File: src/rtl/nand_read_sequencer.sv
`default_nettype none
// ============================================================================
// Module  : nand_read_sequencer
// Brief   : NAND page-read return path: waits out R/B busy, strobes RE and
//           packs IOX bytes little-endian into 32-bit valid/ready words.
// Revision: 1.0 - initial release
// ============================================================================
module nand_read_sequencer #(
    parameter int TWB_CYCLES     = 4,
    parameter int RE_LOW_CYCLES  = 2,
    parameter int RE_HIGH_CYCLES = 2,
    parameter int TIMEOUT_CYCLES = 65535
) (
    input  logic        clk,
    input  logic        rst,
    input  logic        start,
    input  logic [11:0] byte_count,
    input  logic        RB,
    input  logic [7:0]  IOX,
    output logic        RE,
    output logic        CE,
    output logic [31:0] word_data,
    output logic        word_valid,
    output logic        word_last,
    input  logic        word_ready,
    output logic        busy,
    output logic        done,
    output logic        error
);

    localparam int c_max_ab  = (TWB_CYCLES > TIMEOUT_CYCLES) ? TWB_CYCLES : TIMEOUT_CYCLES;
    localparam int c_max_cd  = (RE_LOW_CYCLES > RE_HIGH_CYCLES) ? RE_LOW_CYCLES : RE_HIGH_CYCLES;
    localparam int c_max_cnt = (c_max_ab > c_max_cd) ? c_max_ab : c_max_cd;
    localparam int c_cw      = $clog2(c_max_cnt + 1);

    localparam logic [c_cw-1:0] c_one      = c_cw'(1);
    localparam logic [c_cw-1:0] c_twb_last = c_cw'(TWB_CYCLES - 1);
    localparam logic [c_cw-1:0] c_to_last  = c_cw'(TIMEOUT_CYCLES - 1);
    localparam logic [c_cw-1:0] c_rlo_last = c_cw'(RE_LOW_CYCLES - 1);
    localparam logic [c_cw-1:0] c_rhi_last = c_cw'(RE_HIGH_CYCLES - 1);

    typedef enum logic [2:0] {
        ST_IDLE    = 3'd0,
        ST_TWB     = 3'd1,
        ST_WAIT_RB = 3'd2,
        ST_RE_LO   = 3'd3,
        ST_RE_HI   = 3'd4,
        ST_PUSH    = 3'd5,
        ST_DONE    = 3'd6
    } state_t;

    state_t            state_q, state_d;
    logic [c_cw-1:0]   cnt_q, cnt_d;
    logic [11:0]       len_q, len_d;
    logic [11:0]       idx_q, idx_d;
    logic [31:0]       asm_q, asm_d;
    logic [31:0]       data_q, data_d;
    logic              valid_q, valid_d;
    logic              last_q, last_d;
    logic              err_q, err_d;
    logic              done_q, done_d;
    logic              error_q, error_d;
    logic              re_q, re_d;
    logic              ce_q, ce_d;
    logic              rb_s1_q, rb_s2_q;
    logic              all_bytes;

    assign all_bytes = (idx_q == len_q);

    always_comb begin
        state_d = state_q;
        cnt_d   = cnt_q;
        len_d   = len_q;
        idx_d   = idx_q;
        asm_d   = asm_q;
        data_d  = data_q;
        valid_d = valid_q;
        last_d  = last_q;
        err_d   = err_q;
        done_d  = 1'b0;
        error_d = 1'b0;

        if (valid_q && word_ready) begin
            valid_d = 1'b0;
            last_d  = 1'b0;
        end

        case (state_q)
            ST_IDLE: begin
                cnt_d = '0;
                err_d = 1'b0;
                if (start) begin
                    len_d   = byte_count;
                    idx_d   = '0;
                    asm_d   = '0;
                    state_d = (byte_count == 12'd0) ? ST_DONE : ST_TWB;
                end
            end
            ST_TWB: begin
                if (cnt_q == c_twb_last) begin
                    cnt_d   = '0;
                    state_d = ST_WAIT_RB;
                end else begin
                    cnt_d = cnt_q + c_one;
                end
            end
            ST_WAIT_RB: begin
                if (rb_s2_q) begin
                    cnt_d   = '0;
                    state_d = ST_RE_LO;
                end else if (cnt_q == c_to_last) begin
                    cnt_d   = '0;
                    err_d   = 1'b1;
                    state_d = ST_DONE;
                end else begin
                    cnt_d = cnt_q + c_one;
                end
            end
            ST_RE_LO: begin
                // Sample IOX on the edge that ends the low pulse (RE rising).
                if (cnt_q == c_rlo_last) begin
                    asm_d[{idx_q[1:0], 3'b000} +: 8] = IOX;
                    idx_d   = idx_q + 12'd1;
                    cnt_d   = '0;
                    state_d = ST_RE_HI;
                end else begin
                    cnt_d = cnt_q + c_one;
                end
            end
            ST_RE_HI: begin
                if (cnt_q == c_rhi_last) begin
                    cnt_d   = '0;
                    state_d = (all_bytes || (idx_q[1:0] == 2'd0)) ? ST_PUSH : ST_RE_LO;
                end else begin
                    cnt_d = cnt_q + c_one;
                end
            end
            ST_PUSH: begin
                if (!valid_q || word_ready) begin
                    data_d  = asm_q;
                    valid_d = 1'b1;
                    last_d  = all_bytes;
                    asm_d   = '0;
                    state_d = all_bytes ? ST_DONE : ST_RE_LO;
                end
            end
            ST_DONE: begin
                if (!valid_q) begin
                    done_d  = 1'b1;
                    error_d = err_q;
                    state_d = ST_IDLE;
                end
            end
            default: state_d = ST_IDLE;
        endcase

        // Strobes registered from next state so the NAND pins never glitch.
        re_d = (state_d != ST_RE_LO);
        ce_d = (state_d == ST_IDLE);
    end

    always_ff @(posedge clk) begin
        if (rst) begin
            state_q <= ST_IDLE;
            cnt_q   <= '0;
            len_q   <= '0;
            idx_q   <= '0;
            asm_q   <= '0;
            data_q  <= '0;
            valid_q <= 1'b0;
            last_q  <= 1'b0;
            err_q   <= 1'b0;
            done_q  <= 1'b0;
            error_q <= 1'b0;
            re_q    <= 1'b1;
            ce_q    <= 1'b1;
            rb_s1_q <= 1'b0;
            rb_s2_q <= 1'b0;
        end else begin
            state_q <= state_d;
            cnt_q   <= cnt_d;
            len_q   <= len_d;
            idx_q   <= idx_d;
            asm_q   <= asm_d;
            data_q  <= data_d;
            valid_q <= valid_d;
            last_q  <= last_d;
            err_q   <= err_d;
            done_q  <= done_d;
            error_q <= error_d;
            re_q    <= re_d;
            ce_q    <= ce_d;
            rb_s1_q <= RB;
            rb_s2_q <= rb_s1_q;
        end
    end

    assign RE         = re_q;
    assign CE         = ce_q;
    assign word_data  = data_q;
    assign word_valid = valid_q;
    assign word_last  = last_q;
    assign busy       = (state_q != ST_IDLE);
    assign done       = done_q;
    assign error      = error_q;

endmodule
`default_nettype wire
File: config.mk
export PLATFORM = asap7
export DESIGN_NAME = nand_read_sequencer
export DESIGN_NICKNAME = d
export VERILOG_FILES = /design/src/rtl/nand_read_sequencer.sv
export SDC_FILE = /design/constraint.sdc
export NUM_CORES = 1
export LEC_CHECK = 0
export ABC_AREA = 1
export BUFFER_PORTS_ARGS = -buffer_cell BUFx2_ASAP7_75t_R
export CAP_MARGIN = 10
export CORE_UTILIZATION = 33
export CORNER = BC
export CTS_CLUSTER_SIZE = 24
export DETAILED_ROUTE_END_ITERATION = 6
export SYNTH_ARGS = -nofsm -noshare
export SYNTH_HDL_FRONTEND = slang
export SYNTH_SLANG_ARGS = --single-unit
File: constraint.sdc
# times in ps, capacitances in fF
create_clock -name clk -period 240 [get_ports clk]
set_clock_uncertainty 15 [all_clocks]
set_input_delay 36 -clock clk [delete_from_list [all_inputs] [get_ports clk]]
set_output_delay 36 -clock clk [all_outputs]
set_load 2 [all_outputs]
### Word level (Yosys, flattened, before mapping)

Index checks and enable logic that the tools add are counted.

| word-level totals | value |
|---|---|
| output and inout port bits | 39 |
| bits in registers | 116 |
| logic and storage cells | 93 |

| cells by class | value |
|---|---|
| shift-type cells | 2 |
| eq/ne operators | 16 |
| bitwise operators | 1 |
| add/sub/neg operators | 3 |
| reductions and logical operators | 21 |
| multiplexer cells | 35 |

Operators with widths:

| operator | number |
|---|---|
| 2-to-1 mux 32 bit | 3 |
| case mux 32 bit (3 select lines) | 1 |
| 2-to-1 mux 16 bit | 4 |
| case mux 16 bit (4 select lines) | 1 |
| 2-to-1 mux 3 bit | 11 |
| bitwise mux 32 bit | 1 |
| variable shift 8 x 7 -> 32 bit (first input constant) | 1 |
| variable part select 8 x 7 -> 32 bit | 1 |
| 2-to-1 mux 12 bit | 2 |
| case mux 12 bit (2 select lines) | 1 |
| case mux 3 bit (7 select lines) | 1 |
| adder 16 x 1 -> 16 bit (second input constant) | 1 |
| == test 16 x 1 -> 1 bit (second input constant) | 1 |
| == test 16 bit (second input constant) | 1 |
| == test 16 x 2 -> 1 bit (second input constant) | 1 |
| adder 12 x 1 -> 12 bit (second input constant) | 1 |
| == test 12 bit | 1 |
| logical NOT 12 bit | 1 |
| inequality test 2 bit (second input constant) | 5 |
| == test 3 bit (second input constant) | 3 |
| 2-to-1 mux 1 bit | 9 |
| negator 5 -> 7 bit | 1 |
| == test 3 x 2 -> 1 bit (second input constant) | 2 |
| logical NOT 3 bit | 2 |
| 16 further kinds | 22 |

### Depth between registers and ports, before layout

Gate-level depths: netlist (run 1).

| depth | value |
|---|---|
| depth in word-level cells | 6 |
| gate-level depth with buffers | 11 |

### Worst setup path after synthesis (run 1)

No wires, ideal clock.

| path | value |
|---|---|
| path kind | register to register |
| start | reg cnt_q[0] |
| end | reg idx_q[5] |
| library setup time | 15.3 ps |
| data arrival time | 196.9 ps |
| period minus slack after synthesis | 227.2 ps |
| cell stages (with the launch flop) | 11 |
| slack | 12.8 ps |
| path through | DFFHQNx1 > INVx2 > NAND2x1 > NOR2x1 > NAND2x2 > OAI21x1 > NAND2x1 > NOR2x2 > BUFx6f > NAND3x1 > AND3x2 |

| on the way | value |
|---|---|
| longest elaborated chain between the ends | 3 |

RTL lines:

| item | RTL line | text |
|---|---|---|
| start, declared | 53 | `logic [c_cw-1:0] cnt_q, cnt_d;` |
| start signal, assigned | 181 | `cnt_q <= cnt_d;` |
| == test 16 x 1 -> 1 bit | 121 | `if (cnt_q == c_rlo_last) begin` |
| inequality test 2 bit (no line) | - |  |
| AND reduction 3 bit (no line) | - |  |
| end signal, assigned | 183 | `idx_q <= idx_d;` |
| end, declared | 55 | `logic [11:0] idx_q, idx_d;` |

Every way passes these cells.
A chain may end at the register's enable or synchronous reset.

### Worst setup path in the final report (run 1)

| path | value |
|---|---|
| start | reg state_q[2] |
| end | reg asm_q[11] |

| on the way | value |
|---|---|
| longest elaborated chain between the ends | 3 |

RTL lines:

| item | RTL line | text |
|---|---|---|
| start, declared | 52 | `state_t state_q, state_d;` |
| start signal, assigned | 180 | `state_q <= state_d;` |
| == test 3 bit (tied with other cells) | 88 | `case (state_q)` |
| inequality test 2 bit (no line) or nonzero test 3 bit (tied branches) | - |  |
| AND reduction 4 bit (no line) | - |  |
| end signal, assigned | 184 | `asm_q <= asm_d;` |
| end, declared | 56 | `logic [31:0] asm_q, asm_d;` |

Several ways; a longest one is shown, not always the timed one.

==> results of run 1 <==
-- per-layer routing --
metal | track usage | vias to the layer above | routed length (um)
M7 | 0 | - | 0
M6 | 0 | 0 | 0
M5 | 0.0149 | 0 | 29
M4 | 0.0202 | 46 | 96
M3 | 0.119 | 173 | 794
M2 | 0.142 | 3045 | 725
M1 | - | 2479 | -
-- registers in the layout, indices dropped and copies added (netlist names) --
| signal | cells |
|---|---|
| len_q | 12 |
| state_q | 3 |
| asm_q | 32 |
| rb_s2_q | 1 |
| cnt_q | 16 |
| error | 1 |
| RE | 1 |
| word_last | 1 |
| word_data | 32 |
| word_valid | 1 |
| err_q | 1 |
| CE | 1 |
| rb_s1_q | 1 |
| done | 1 |
| idx_q | 12 |
-- worst min-delay path by stage --
stage / from / end / slack [ps] / cells after the start
floorplan: rb_s1_q$_SDFF_PP0_ / rb_s2_q$_SDFF_PP0_ / 18 / 1
global placement: rb_s1_q$_SDFF_PP0_ / rb_s2_q$_SDFF_PP0_ / 18 / 1
detailed placement: rb_s1_q$_SDFF_PP0_ / rb_s2_q$_SDFF_PP0_ / 19 / 1
CTS: IOX[6] / asm_q[22]$_SDFFE_PP0P_ / 2 / 5
global route: byte_count[10] / len_q[10]$_SDFFE_PP0P_ / 0.6 / 4
finish: byte_count[10] / len_q[10]$_SDFFE_PP0P_ / 3 / 4
-- layout make-up --
| type | instances | area [sq um] | share of cell area |
|---|---|---|---|
| well taps | 122 | 3.56 | 0.0337 |
| clock inverters | 8 | 0.919 | 0.00869 |
| repair buffers | 124 | 9.67 | 0.0915 |
| clock buffers | 23 | 4.78 | 0.0453 |
| flip-flops and latches | 116 | 33.9 | 0.321 |
| multi-input cells | 449 | 47.7 | 0.451 |
| inverters | 113 | 5.16 | 0.0488 |
-- worst min-delay path: stages --
cell,delay [ps]
BUFx2,10
BUFx2,13
BUFx2,12
OA211x2,21
-- kinds of logic (layout without fill, tap and decap cells) --
kind of cell,count (synthesis),in the layout,share of synthesized area
compound gates,186,186,0.225
simple gates,243,243,0.267
xor+xnor,20,20,0.0355
buf+inv,148,268,0.0988
flops,116,116,0.374
-- metrics by stage --
step / setup slack (ps) / std cells / utilization / TNS (ps) / power [uW]
6_report: 7.00 / 955 / 0.388 / 0 / 1840
5_1_grt: -0.941 / 955 / 0.388 / -0.941 / 1890
4_1_cts: 3.28 / 952 / 0.387 / 0 / 1850
3_5_place_dp: 1.93 / 887 / 0.357 / 0 / 927
3_3_place_gp: 1.42 / 887 / 0.357 / 0 / 927
2_1_floorplan: 12.8 / 713 / - / 0 / 918
-- power by group --
part | total [uW] | internal [uW] | switching (uW)
sequential | 753 | 743 | 10.8
combinational | 167 | 74.5 | 92.1
clock | 921 | 579 | 342
-- cell usage in the layout (no fill, tap or decap), types with 2 or more instances in the layout --
cell type and instances:
INVx1 105, NOR2x1 55, XNOR2x2 8, NOR3x1 5, OA21x2 69, BUFx10 16, BUFx4f 2, INVx3 5
AND3x1 25, INVx2 5, BUFx24 2, DFFHQNx1 111, NOR2x2 17, BUFx2 98, DFFHQNx2 5, BUFx6f 4
OA211x2 13, NAND2x2 6, OAI21x1 48, NAND2x1 88, BUFx3 23, XOR2x2 12, OR5x1 2, AND2x2 22
AOI21x1 44, AND3x2 2, NAND3x1 8, INVx5 3, OR4x1 6, AO21x1 12
-- what timing repair did --
item                                   in CTS  in global routing
endpoints found under the hold margin      24                  0
setup buffers                               0                  3
resized for setup                           0                  5
hold buffers                               34                  0
setup endpoints to repair                   0                 38
==> reports/qor.yml, run 1 <==
status:
  status: "finished, final reports clean"
sta:
  relSlewSlack: 0.624
  clock.fmax_mhz: 4290
  hold_viol_final: 0
  worstMarginPinSlew_ps: 120
  whs_ps: 3.03
  finalCritPeriodShare: 0.971
  maxSlewViolCount: 0
  fin_crit_ps: 233
  setup_viol: 0
grt:
  grtUsageTotal: 0.0608
  grt_pass1_wl_um: 2670
  grt_pass1_vias: 5448
  grt_start_max_net_pins: 37
  overflow: 0
cells_and_area:
  drive_gt1_frac: 0.387
  num-fill-cells: 1380
  fin_nets: 846
  fin_area_sq_um: 106
  area_growth_pct: 16.8
  antenna_cells: 0
floorplan:
  core_sq_um: 272
  ios: 64
  dieHeight_um: 18.6
  die_x_um: 18.6
  dieArea_sq_um: 344
  rows: 61
  start_util: 0.332
synth:
  synth_top_cells_by_area: "DFFHQNx1, NAND2x1, OA21x2"
  avgSynthCellArea_sq_um: 0.127
  async_flop_share: 0
  synth_flop_cell: "DFFHQNx1"
  syn_nets: 738
  synth_top_area_cell: "DFFHQNx1"
  ys_seq_area_frac: 0.374
  ys_top_cells_by_count: "DFFHQNx1, INVx1, NAND2x1"
  synth_top_area_share: 0.374
  synthesis.instances: 713
  ys_ff_latch: 116
  yosysWarnings: 1
  synth.most_common_cell: "DFFHQNx1"
  synthDistinctLibCells: 35
  synth_area_sq_um: 90.4
route:
  drcViolationCount: 0
  ant_nets: 0
  num_vias: 5743
  dr.pass1.iters: 3
  wl_um: 1650
  wl_per_cell_um: 1.72
  dr.first_iter.drc_count: 76
  via_per_inst: 6.01
placement:
  dp_hpwl_um: 1200
  port_buffers: 63
  gp_congestion: 0.543
  dpl-instance-area_sq_um: 97.1
critical_path:
  r2r-start: "state_q[2]$_SDFF_PP0_"
  arrival_ps: 264
  path_max_fanout: 10
  critPathRequiredTime_ps: 271
  reg2reg_depth: 9
  end_kind: "flop"
  crit_type: "flop to flop"
  cp_slowest_stage_delay_ps: 57
  critPathLaunch: "state_q[2]$_SDFF_PP0_"
  timing.rr.end: "asm_q[11]$_SDFFE_PP0P_"
  crit_cells: 9
  crit_top_cell: "NAND2x1"
  path_cells: "INVx4 > AND3x4 > NAND2x2 > NAND2x1 > AND3x1 > BUFx6f > AND2x2 > NAND2x1 > AOI21x1"
  endpoint: "asm_q[11]$_SDFFE_PP0P_"
  cp_top_family: "simple AND/OR/NAND/NOR gates"
  r2r_slack_ps: 7
  crit_slowest_cell: "DFFHQNx2"
  path_buf_inv: 2
  cp-start-kind: "flop"
cts:
  cts_tree: "built"
  cts_made_buffers: 17
  clk_pin_slew_ps: 12
  cts.sinks: 116
  clkLatencyLatePin_ps: 63
  cts-root-buf: "BUFx4"
  htreeDepth: 4
  clk_path_buf_depth: 2
worst_hold_path:
  hold_class: "primary input to flop"
power:
  power.density_nw_per_um2: 17400
  p_leak_uw: 0.0686
  ir_drop_mv: 8.66
run:
  cap_viol_max_count: 0
No activity file was read; power rests on OpenSTA's default activity.
==> inputs of run 2 (changes only) <==
--- a/config.mk
+++ b/config.mk
@@ -8,6 +8,7 @@
 export ABC_AREA = 1
 export BUFFER_PORTS_ARGS = -buffer_cell BUFx2_ASAP7_75t_R
 export CAP_MARGIN = 10
+export CORE_ASPECT_RATIO = 0.75
 export CORE_UTILIZATION = 33
 export CORNER = BC
 export CTS_CLUSTER_SIZE = 24
==> run 2 against run 1 <==
Worst hold slack better by 0.52 ps. Maximum frequency is 1.1% lower. Critical path type unchanged. Clock power rose by 24%. Critical path depth unchanged. Critical endpoint is now word_last$_SDFF_PP0_. Global-route usage is 0.44 points higher. Largest cell class unchanged. Setup slack worse by 2.5 ps. Design area increased by 2.1%.
==> reports/qor.yml, run 2 (synthesis gave the netlist of run 1 again) <==
cells_and_area:
  fin_nets: 863
  final_cell_mix: "DFFHQNx1, INVx1, BUFx2"
  finalCoreUtilization: 0.403
  final_common_cell: "DFFHQNx1"
  fin_cells: 954
  drive_gt1_frac: 0.395
  num-fill-cells: 1296
  antenna_cells: 0
  area_growth_pct: 19.3
  fin_area_sq_um: 108
critical_path:
  cp_top_family: "buffers and inverters"
  cp-start-kind: "flop"
  crit_top_cell: "BUFx6f"
  critPathLaunch: "state_q[2]$_SDFF_PP0_"
  cp_slowest_stage_delay_ps: 37
  path_max_fanout: 34
  crit_slowest_cell: "DFFHQNx1"
  end_kind: "flop"
  r2r-start: "state_q[2]$_SDFF_PP0_"
  path_cells: "BUFx6f > INVx4 > AND3x4 > NAND2x2 > BUFx4f > INVx1 > BUFx6f > AO21x1 > AND2x2"
  crit_type: "flop to flop"
  path_buf_inv: 5
  critPathRequiredTime_ps: 278
  arrival_ps: 273
cts:
  cts.sinks: 116
  htreeDepth: 4
  cts-root-buf: "BUFx4"
  cts_tree: "built"
  cts_made_buffers: 17
  clk_path_buf_depth: 2
  clk_pin_slew_ps: 11
  clkLatencyLatePin_ps: 64
floorplan:
  core_sq_um: 268
  dieArea_sq_um: 345
  ios: 64
  rows: 52
  start_util: 0.338
  dieHeight_um: 16.3
  die_x_um: 21.1
grt:
  overflow: 0
  grtUsageTotal: 0.0652
  grt_start_max_net_pins: 42
  grt_pass1_vias: 5439
  grt_pass1_wl_um: 2830
run:
  cap_viol_max_count: 0
placement:
  port_buffers: 63
  gp_congestion: 0.553
  dp_cells: 880
  dpl-instance-area_sq_um: 97.7
  dp_hpwl_um: 1300
route:
  wl_per_cell_um: 1.83
  dr.pass1.iters: 4
  via_per_inst: 6.19
  num_vias: 5909
  ant_nets: 0
  dr.first_iter.drc_count: 87
  drcViolationCount: 0
  wl_um: 1750
sta:
  setup_viol: 0
  fin_crit_ps: 235
  finalCritPeriodShare: 0.981
  maxSlewViolCount: 0
  worstMarginPinSlew_ps: 102
  clock.fmax_mhz: 4250
  relSlewSlack: 0.680
  tns_ps: 0
  hold_viol_final: 0
  rsz0062_at_grt: "no"
power:
  ir_drop_mv: 7.42
  p_leak_uw: 0.0722
  power_uw: 2070
  power.density_nw_per_um2: 19200
worst_hold_path:
  hold_start: "byte_count[4]"
  hold_class: "primary input to flop"
status:
  status: "finished, final reports clean"
## run 2: final cells by class
class | instances | area (sq um) | share of cell area
Multi-Input combinational cell | 449 | 47.7 | 0.442
Sequential cell | 116 | 33.8 | 0.314
Timing Repair Buffer | 141 | 11.2 | 0.104
Clock buffer | 28 | 6.60 | 0.0612
Inverter | 113 | 5.16 | 0.0478
Tap cell | 104 | 3.03 | 0.0281
Clock inverter | 3 | 0.335 | 0.00311
## run 2: layer usage
metal | GRT usage | vias up | routed length (um)
M4 | 0.0245 | 48 | 121
M7 | 0 | - | 0
M5 | 0.0202 | 0 | 42
M1 | - | 2513 | -
M2 | 0.173 | 3151 | 887
M6 | 0 | 0 | 0
M3 | 0.104 | 197 | 699
## run 2: metrics by stage
stage | worst slack, ps | hold slack (ps)
global route | 0.121 | 0.347
finish | 4.50 | 3.55
global placement | -0.229 | 18.1
detailed placement | -1.33 | 18.7
floorplan | 12.8 | 17.8
CTS | 2.46 | 0.117
## run 2: final timing paths
path | cells after the start | end | slack, ps
worst max-delay path | 9 | word_last$_SDFF_PP0_ | 5
worst min-delay path | 4 | len_q[4]$_SDFFE_PP0P_ | 4
worst min register to register | 1 | rb_s2_q$_SDFF_PP0_ | 18
worst max register to register | 9 | word_last$_SDFF_PP0_ | 5
## run 2: worst reg2reg max path, stage delays in order, from the launching register on
cell and delay (ps):
DFFHQNx1 37, BUFx6f 20, INVx4 14, AND3x4 25, NAND2x2 9, BUFx4f 22
INVx1 28, BUFx6f 24, AO21x1 18, AND2x2 14
## run 2: where the power goes
group,internal [uW],switching [uW]
clock network,794,347
registers,742,9.23
logic,77.5,95.7
total,1610,452
## run 2: timing repair
action,in CTS,in global routing
setup buffers,0,1
hold buffers,39,3
hold endpoints to repair,40,8
gates resized for setup,0,4
setup endpoints to repair,0,43
==> inputs of run 3 (changes only) <==
--- a/config.mk
+++ b/config.mk
@@ -13,6 +13,7 @@
 export CORNER = BC
 export CTS_CLUSTER_SIZE = 24
 export DETAILED_ROUTE_END_ITERATION = 6
+export REMOVE_ABC_BUFFERS = 1
 export SYNTH_ARGS = -nofsm -noshare
 export SYNTH_HDL_FRONTEND = slang
 export SYNTH_SLANG_ARGS = --single-unit
==> run 3 against run 2 <==
Combinational power is essentially flat. Utilization shrank 0.75 points. Clock power shrank 18%.
==> reports/qor.yml, run 3 (synthesis gave the netlist of run 1 again) <==
status:
  status: "finished, final reports clean"
critical_path:
  crit_type: "flop to flop"
  path_max_fanout: 12
  critPathRequiredTime_ps: 273
  reg2reg_depth: 9
  end_kind: "flop"
  cp-start-kind: "flop"
  cp_slowest_stage_delay_ps: 50
  timing.rr.end: "idx_q[9]$_SDFFE_PP0P_"
  critPathLaunch: "cnt_q[6]$_SDFFE_PP0P_"
  path_cells: "NAND2x1 > NOR2x2 > NAND2x2 > OAI21x1 > NAND2x1 > NOR2x2 > INVx2 > NAND2x1 > AOI21x1"
  endpoint: "idx_q[9]$_SDFFE_PP0P_"
  crit_slowest_cell: "DFFHQNx2"
  r2r_slack_ps: 8
  arrival_ps: 265
  r2r-start: "cnt_q[6]$_SDFFE_PP0P_"
  crit_top_cell: "NAND2x1"
power:
  power.switching_uw: 423
  power.density_nw_per_um2: 17500
  power_uw: 1860
  swShare: 0.228
  power_frac_seq: 0.406
  p_int_uw: 1430
  p_leak_uw: 0.0702
  ir_drop_mv: 6.35
  p_clk_frac: 0.503
  combPwrFrac: 0.091
sta:
  maxSlewViolCount: 0
  worstMarginPinSlew_ps: 112
  rsz0062_at_grt: "no"
  hold_viol_final: 0
  fin_crit_ps: 232
  setup_viol: 0
  clock.fmax_mhz: 4300
  finalCritPeriodShare: 0.968
  relSlewSlack: 0.651
cells_and_area:
  final_cell_mix: "DFFHQNx1, INVx1, BUFx2"
  antenna_cells: 0
  drive_gt1_frac: 0.391
  multi_input_area_sq_um: 47.7
  num-fill-cells: 1346
  fin_area_sq_um: 106
  fin_nets: 855
  area_growth_pct: 17.1
  ff_latch_area_sq_um: 33.9
  final_common_cell: "DFFHQNx1"
cts:
  postCtsSetupRepairBufs: 0
  cts.sinks: 116
  htreeDepth: 4
  cts-root-buf: "BUFx4"
  cts_made_buffers: 17
  clkLatencyLatePin_ps: 62
  cts_tree: "built"
  clk_pin_slew_ps: 10
  clk_path_buf_depth: 2
floorplan:
  dieArea_sq_um: 345
  die_x_um: 21.1
  dieHeight_um: 16.3
  ios: 64
  start_util: 0.338
  core_sq_um: 268
  rows: 52
grt:
  grtUsageTotal: 0.0633
  grt_start_max_net_pins: 42
  grt_pass1_wl_um: 2770
  grt_pass1_vias: 5491
  overflow: 0
placement:
  dp_hpwl_um: 1300
  gp_congestion: 0.547
  port_buffers: 63
  dpl-instance-area_sq_um: 97.6
route:
  wl_m4_um: 100
  drt-m2-wl_um: 866
  via_per_inst: 6.30
  wl_um: 1740
  ant_nets: 0
  num_vias: 5960
  dr.pass1.iters: 4
  drcViolationCount: 0
  wl_m3_um: 728
  dr.first_iter.drc_count: 97
  wl_per_cell_um: 1.83
run:
  cap_viol_max_count: 0
worst_hold_path:
  hold_class: "primary input to flop"
run 3: changes by cell type in the layout (fill, tap and decap cells not counted):
| cell | delta |
|---|---|
| INVx3 | +3 |
| BUFx2 | -5 |
| DFFHQNx1 | -1 |
| INVx6 | -2 |
| BUFx4f | -1 |
| DFFHQNx2 | +1 |
| BUFx24 | -4 |
| BUFx12 | +1 |
run 3: repair_timing:
item,CTS,global route
setup endpoints to repair,0,34
hold buffers,36,0
resized for setup,0,3
endpoints found under the hold margin,22,0
run 3: worst min path at each step:
stage,start,to,slack (ps),cells after the start
2_1_floorplan,rst,asm_q[0]$_SDFFE_PP0P_,16,1
3_3_place_gp,rb_s1_q$_SDFF_PP0_,rb_s2_q$_SDFF_PP0_,18,1
3_5_place_dp,rb_s1_q$_SDFF_PP0_,rb_s2_q$_SDFF_PP0_,19,1
4_1_cts,IOX[4],asm_q[20]$_SDFFE_PP0P_,0.2,5
5_1_grt,IOX[4],asm_q[4]$_SDFFE_PP0P_,0.4,5
6_report,IOX[0],asm_q[8]$_SDFFE_PP0P_,2,5
run 3: metrics by stage:
stage / std cells / TNS [ps] / worst slack (ps) / hold slack (ps) / util
global route: 946 / 0 / 0.696 / 0.392 / 0.396
global placement: 879 / 0 / 9.07 / 18.2 / 0.365
finish: 946 / 0 / 7.69 / 2.34 / 0.396
detailed placement: 879 / 0 / 9.06 / 18.6 / 0.365
floorplan: 678 / -3205 / -52.2 / 15.7 / -
CTS: 946 / 0 / 3.11 / 0.224 / 0.395
run 3: power groups by stage:
stage          logic, uW  registers [uW]  clock network, uW
4_1_cts              170             753                941
3_3_place_gp         156             774                  0
6_report             170             753                933
2_1_floorplan        116             774                  0
5_1_grt              178             753                967
3_5_place_dp         156             774                  0
run 3: area by class of cell:
class                      instances  area share
multi-input combinational        449       0.450
sequential                       116       0.320
inverter                         113      0.0487
tap                              104      0.0286
timing repair buffer             133      0.0996
clock inverter                     4     0.00303
clock buffer                      27      0.0498
run 3: worst max-delay path, delay by kind of cell, from the launching register on:
kind | cells | cell delay, ps
buffers and inverters | 1 | 23
DFF | 1 | 50
AOI/OAI and AO/OA | 2 | 21
and+or+nand+nor | 6 | 102
run 3: layer usage:
metal / part of all wire / global-route usage
M5: 0.022 / 0.0148
M4: 0.058 / 0.0260
M3: 0.42 / 0.106
M2: 0.50 / 0.164
M7: 0 / 0
M6: 0 / 0
